==> src/rtl/add_seq_ctrl.sv <==
`default_nettype none
// ============================================================================
// Module  : add_seq_ctrl
// Purpose : Wide unsigned adder sequenced one nibble per cycle through an
//           external 4-bit ripple adder. Optional macro: ADD_SEQ_OVF_EN (ovf).
// Revision: 1.0
// ============================================================================
module add_seq_ctrl #(
    parameter int NIBBLES = 4
) (
    input  logic                   clk,
    input  logic                   rst_n,
    input  logic                   start,
    input  logic [4*NIBBLES-1:0]   a,
    input  logic [4*NIBBLES-1:0]   b,
    input  logic                   cin,
    output logic                   busy,
    output logic                   done,
    output logic [4*NIBBLES-1:0]   sum,
    output logic                   cout,
`ifdef ADD_SEQ_OVF_EN
    output logic                   ovf,
`endif
    output logic [3:0]             fa_a,
    output logic [3:0]             fa_b,
    output logic                   fa_cin,
    input  logic [3:0]             fa_sum,
    input  logic                   fa_cout
);

    localparam int                c_W    = 4 * NIBBLES;
    localparam int                c_IW   = $clog2(NIBBLES);
    localparam logic [c_IW-1:0]   c_LAST = c_IW'(NIBBLES - 1);

    typedef enum logic [1:0] {
        S_IDLE = 2'd0,
        S_RUN  = 2'd1,
        S_DONE = 2'd2
    } state_t;

    state_t            r_state;
    logic [c_W-1:0]    r_a;
    logic [c_W-1:0]    r_b;
    logic              r_carry;
    logic [c_IW-1:0]   r_idx;
    logic [c_IW+1:0]   w_lsb;
    logic              w_run;

    assign w_lsb = {r_idx, 2'b00};
    assign w_run = (r_state == S_RUN);

    // Adder inputs come straight from registers and are forced to zero outside RUN.
    always_comb begin
        fa_a   = 4'd0;
        fa_b   = 4'd0;
        fa_cin = 1'b0;
        if (w_run) begin
            fa_a   = r_a[w_lsb +: 4];
            fa_b   = r_b[w_lsb +: 4];
            fa_cin = r_carry;
        end
    end

    always_ff @(posedge clk) begin
        if (!rst_n) begin
            r_state <= S_IDLE;
            busy    <= 1'b0;
            done    <= 1'b0;
            sum     <= '0;
            cout    <= 1'b0;
            r_a     <= '0;
            r_b     <= '0;
            r_carry <= 1'b0;
            r_idx   <= '0;
`ifdef ADD_SEQ_OVF_EN
            ovf     <= 1'b0;
`endif
        end else begin
            done <= 1'b0;
            case (r_state)
                S_IDLE: begin
                    if (start) begin
                        r_a     <= a;
                        r_b     <= b;
                        r_carry <= cin;
                        r_idx   <= '0;
                        sum     <= '0;
                        cout    <= 1'b0;
                        busy    <= 1'b1;
                        r_state <= S_RUN;
`ifdef ADD_SEQ_OVF_EN
                        ovf     <= 1'b0;
`endif
                    end
                end
                S_RUN: begin
                    sum[w_lsb +: 4] <= fa_sum;
                    r_carry         <= fa_cout;
                    // Index saturates at the last slice so it stays in range for any NIBBLES.
                    if (r_idx == c_LAST) begin
                        cout    <= fa_cout;
                        busy    <= 1'b0;
                        done    <= 1'b1;
                        r_state <= S_DONE;
`ifdef ADD_SEQ_OVF_EN
                        ovf     <= (r_a[c_W-1] == r_b[c_W-1]) && (fa_sum[3] != r_a[c_W-1]);
`endif
                    end else begin
                        r_idx <= r_idx + 1'b1;
                    end
                end
                S_DONE: begin
                    r_state <= S_IDLE;
                end
                default: begin
                    r_state <= S_IDLE;
                end
            endcase
        end
    end

endmodule
`default_nettype wire

==> config.mk <==
export PLATFORM = asap7
export DESIGN_NAME = add_seq_ctrl
export DESIGN_NICKNAME = d
export VERILOG_FILES = /design/src/rtl/add_seq_ctrl.sv
export SDC_FILE = /design/constraint.sdc
export NUM_CORES = 1
export LEC_CHECK = 0
export BUFFER_PORTS_ARGS = -buffer_cell BUFx3_ASAP7_75t_R
export CORE_UTILIZATION = 39
export CORNER = BC
export DETAILED_ROUTE_END_ITERATION = 10
export PLACE_DENSITY = 0.7
export SLEW_MARGIN = 20
export SYNTH_ARGS = -nofsm -noshare
export SYNTH_HDL_FRONTEND = slang
export SYNTH_SLANG_ARGS = --single-unit
==> constraint.sdc <==
# times in ps, capacitances in fF
create_clock -name clk -period 140 [get_ports clk]
set_input_delay 14 -clock clk [delete_from_list [all_inputs] [get_ports clk]]
set_output_delay 14 -clock clk [all_outputs]
set_load 0.5 [all_outputs]
==> metrics.log <==
[metrics] area taken by multi-input logic gates: around 20 um2
[metrics] arrival time worst endpoint: about 180 ps
[metrics] number of pins with negative max-slew slack in the final report: 0
[metrics] Crit path max-delay family: flip-flops
[metrics] global-route wire length before repair: 1450 um
[metrics] ANT nets after route: 0
[metrics] number of warnings reported in the yosys synthesis log: 1
[metrics] Antenna diodes: 0
[metrics] RD Place Congestion: around 0.54
[metrics] most common cell after layout, fill and taps aside: BUFx3
[metrics] clock sink total: 56
[metrics] final worst path period need: slightly below 200 ps
[metrics] critical path required time: between 100 and 150 ps
[metrics] total global routing overflow: 0
[metrics] Setup WS pre-CTS: -8.36 ps
[metrics] H-tree Lvls: 2
[metrics] number of instances in the placed design: around 430
[metrics] library cell used as clock root buffer: BUFx2
[metrics] Port Buffer Count: 68
[metrics] min setup slack post-route: -56.5 ps
[metrics] final wirelength: approximately 900 um
[metrics] VDD IR-drop max: 6.15 mV
[metrics] Worst Reg-to-Reg Cells: 7
[metrics] number of DRC violations after detailed routing: 0
[metrics] mapped cell area: ~41 um2
[metrics] RSZ-0062 raised after global routing: yes
[metrics] Overall Global Routing Usage: 0.0741
[metrics] Reg2Reg Capture Point: r_a[12]
[metrics] setup slack of the worst register-to-register path: -30 ps
[metrics] worst relative slew slack: 0.781
[metrics] Clock Tree Buf Depth: 2
[metrics] Final Hold Vio Count: 0
[metrics] proportion of layout cells with a drive suffix above 1: 0.647
[metrics] Critical path buffers and inverters: 2
[metrics] peak fanout along the critical path: 10
[metrics] pin count of the biggest net entering global routing: between 40 and 50
[metrics] via count of the first global-routing pass: ~3,200
[metrics] average vias per placed instance: 6.13
[metrics] cell with the biggest individual delay on the critical path: DFFHQNx2
[metrics] leak pwr: about 41 nW
[metrics] instance count of the mapped netlist: about 300
[metrics] cell type with the highest aggregate area in the netlist: DFFHQNx1
[metrics] crit path launch: r_idx[1]
[metrics] violated checks: negative setup slack
[metrics] startpoint of the most critical register-to-register path: r_state[0]
[metrics] register bit total from synthesis: 56
[metrics] top cells by area, synth: DFFHQNx1 (40%), OA211x2 (14%), NAND2x1 (11%)
[metrics] post-synthesis cell type count: 26
[metrics] Sequential Area: between 15 and 20 um2
[metrics] Area after DPL: between 40 and 50 um2
[metrics] worst clock skew: between 3 and 4 ps
[metrics] y dimension of the die: around 12 um
[metrics] Hold/Removal Path Class: in -> reg
[metrics] clock edge transition at the registers on the reported setup and hold paths: 38 ps
[metrics] number of violations reported at the end of detailed-routing iteration 0: between 60 and 70
[metrics] post-synthesis net count: 335
[metrics] Setup crit start kind: register
[metrics] summed area of non-filler cells in the final layout: 59.0 um2
[metrics] run status: finished with violations
[metrics] top-level I/O count: 69
[metrics] Critical Path Max Stage Delay: about 54 ps
[metrics] sort of element at the end of the critical path: output port
[metrics] end-of-flow core utilization: 0.582
[metrics] final-layout fill cell count: about 520
[metrics] share of the cycle needed by the critical path after routing: 1.40
[metrics] Post-Layout Cell Count: 536
[metrics] starting density of the core: 0.401
[metrics] first-pass iteration count of the detailed router: 3
[metrics] CTS tree: built
[metrics] slew of the pin with the lowest slew margin: roughly 70 ps
[metrics] die outline area: around 150 um2
[metrics] area growth from synthesis to final layout: 45.0%
[metrics] maxcap violations: 0
[metrics] portion of synthesized cell area occupied by the leading cell type: 0.401
[metrics] most frequent cells in the layout: BUFx3 (80), BUFx2 (78), DFFHQNx1 (54), OA211x2 (49), NAND2x1 (48)
[metrics] sequential element share of the synthesized area: 0.401
[metrics] net count reported at finish: 502
[metrics] number of clock buffers inserted by TritonCTS: 5
[metrics] Core Footprint: between 100 and 150 um2
[metrics] Core Rows: 37
[metrics] insertion delay to the later sink of the worst-skew pair: about 43 ps
[metrics] HPWL after DPL: approximately 540 um
[metrics] critical path depth in cells: 5
[metrics] overall die width: approximately 12 um
[metrics] number of setup violations in the final report: 65
[metrics] Power per Cell Area: ~23,000 nW/um2
[metrics] drt wl/cell: roughly 1.7 um
[metrics] total vias in the final route: 3,287
[metrics] syn avg cell area: 0.138 um2
[metrics] critical path cell sequence: BUFx6f > NAND2x1 > OA211x2 > OA21x2 > BUFx3
[metrics] Max Freq: 5.09 GHz
[metrics] type of the worst setup path: reg -> out
[metrics] Setup crit end: fa_b[1]
==> area by class of cell <==
cell class,instances,area share
Multi-Input combinational cell,172,0.345
Timing Repair Buffer,185,0.291
Sequential cell,56,0.277
Tap cell,74,0.0366
Inverter,41,0.0329
Clock buffer,7,0.0114
Clock inverter,1,0.00544
==> per-stage QoR <==
step	hold slack (ps)	total power [mW]	setup TNS, ps
after floorplan	20.0	0.910	-22.3
after global placement	32.4	0.954	-319
after detailed placement	32.5	0.956	-372
after CTS	6.03	1.34	-1307
after global routing	4.74	1.39	-1962
final	7.23	1.36	-1673
==> registers in the layout (all words and copies together) (netlist names) <==
register and count:
cout 1, r_carry 1, sum 16, r_idx 2, busy 1, r_a 16, r_b 16, r_state 2
done 1
==> how the worst min path moves through the flow <==
stage             from   end  slack (ps)  depth (start not counted)
3_5_place_dp   fa_cout  cout          33                          2
5_1_grt        fa_cout  cout           5                          4
4_1_cts        fa_cout  cout           6                          4
2_1_floorplan  fa_cout  cout          20                          1
3_3_place_gp   fa_cout  cout          32                          2
6_report       fa_cout  cout           7                          4
==> cell usage after synthesis, drive strengths merged <==
cell	number
NAND2	51
AO32	10
AND3	3
NOR2	1
OA21	8
OA211	49
OR4	2
AND2	18
AO21	1
INV	41
AO31	9
OR2	1
NAND3	1
AND4	1
AND5	8
OR3	2
OA31	2
AOI21	3
DFFHQN	56
BUF	27
==> where the power goes <==
group	switching (mW)	internal, mW	total, mW
logic	0.145	0.219	0.364
clock network	0.201	0.115	0.316
registers	0.0285	0.649	0.677
total	0.374	0.983	1.36
==> per-layer routing <==
metal	GRT usage	routed length, um
M2	0.162	343
M6	0	0
M7	0	0
M5	0.0199	29
M3	0.155	456
M4	0.0222	68
==> kinds of logic (layout without fill, tap and decap cells) <==
family	count (synthesis)	count (layout)	share of synthesized area
compound gates	82	82	0.262
buf+inv	68	234	0.135
flops	56	56	0.401
simple gates	88	90	0.201
==> tightest hold or removal path, delay by kind of cell <==
kind / cells / cell delay (ps)
compound gates: 1 / 16
buf+inv: 3 / 35
==> timing repair <==
action | CTS | global route
setup endpoints to repair | 63 | 64
endpoints found under the hold margin | 45 | 0
pin swaps | 10 | 14
hold buffers | 71 | 0
cloned | 10 | 2
setup buffers | 11 | 13
resized for setup | 45 | 25
Note: power is estimated with default switching activity, not from simulation.
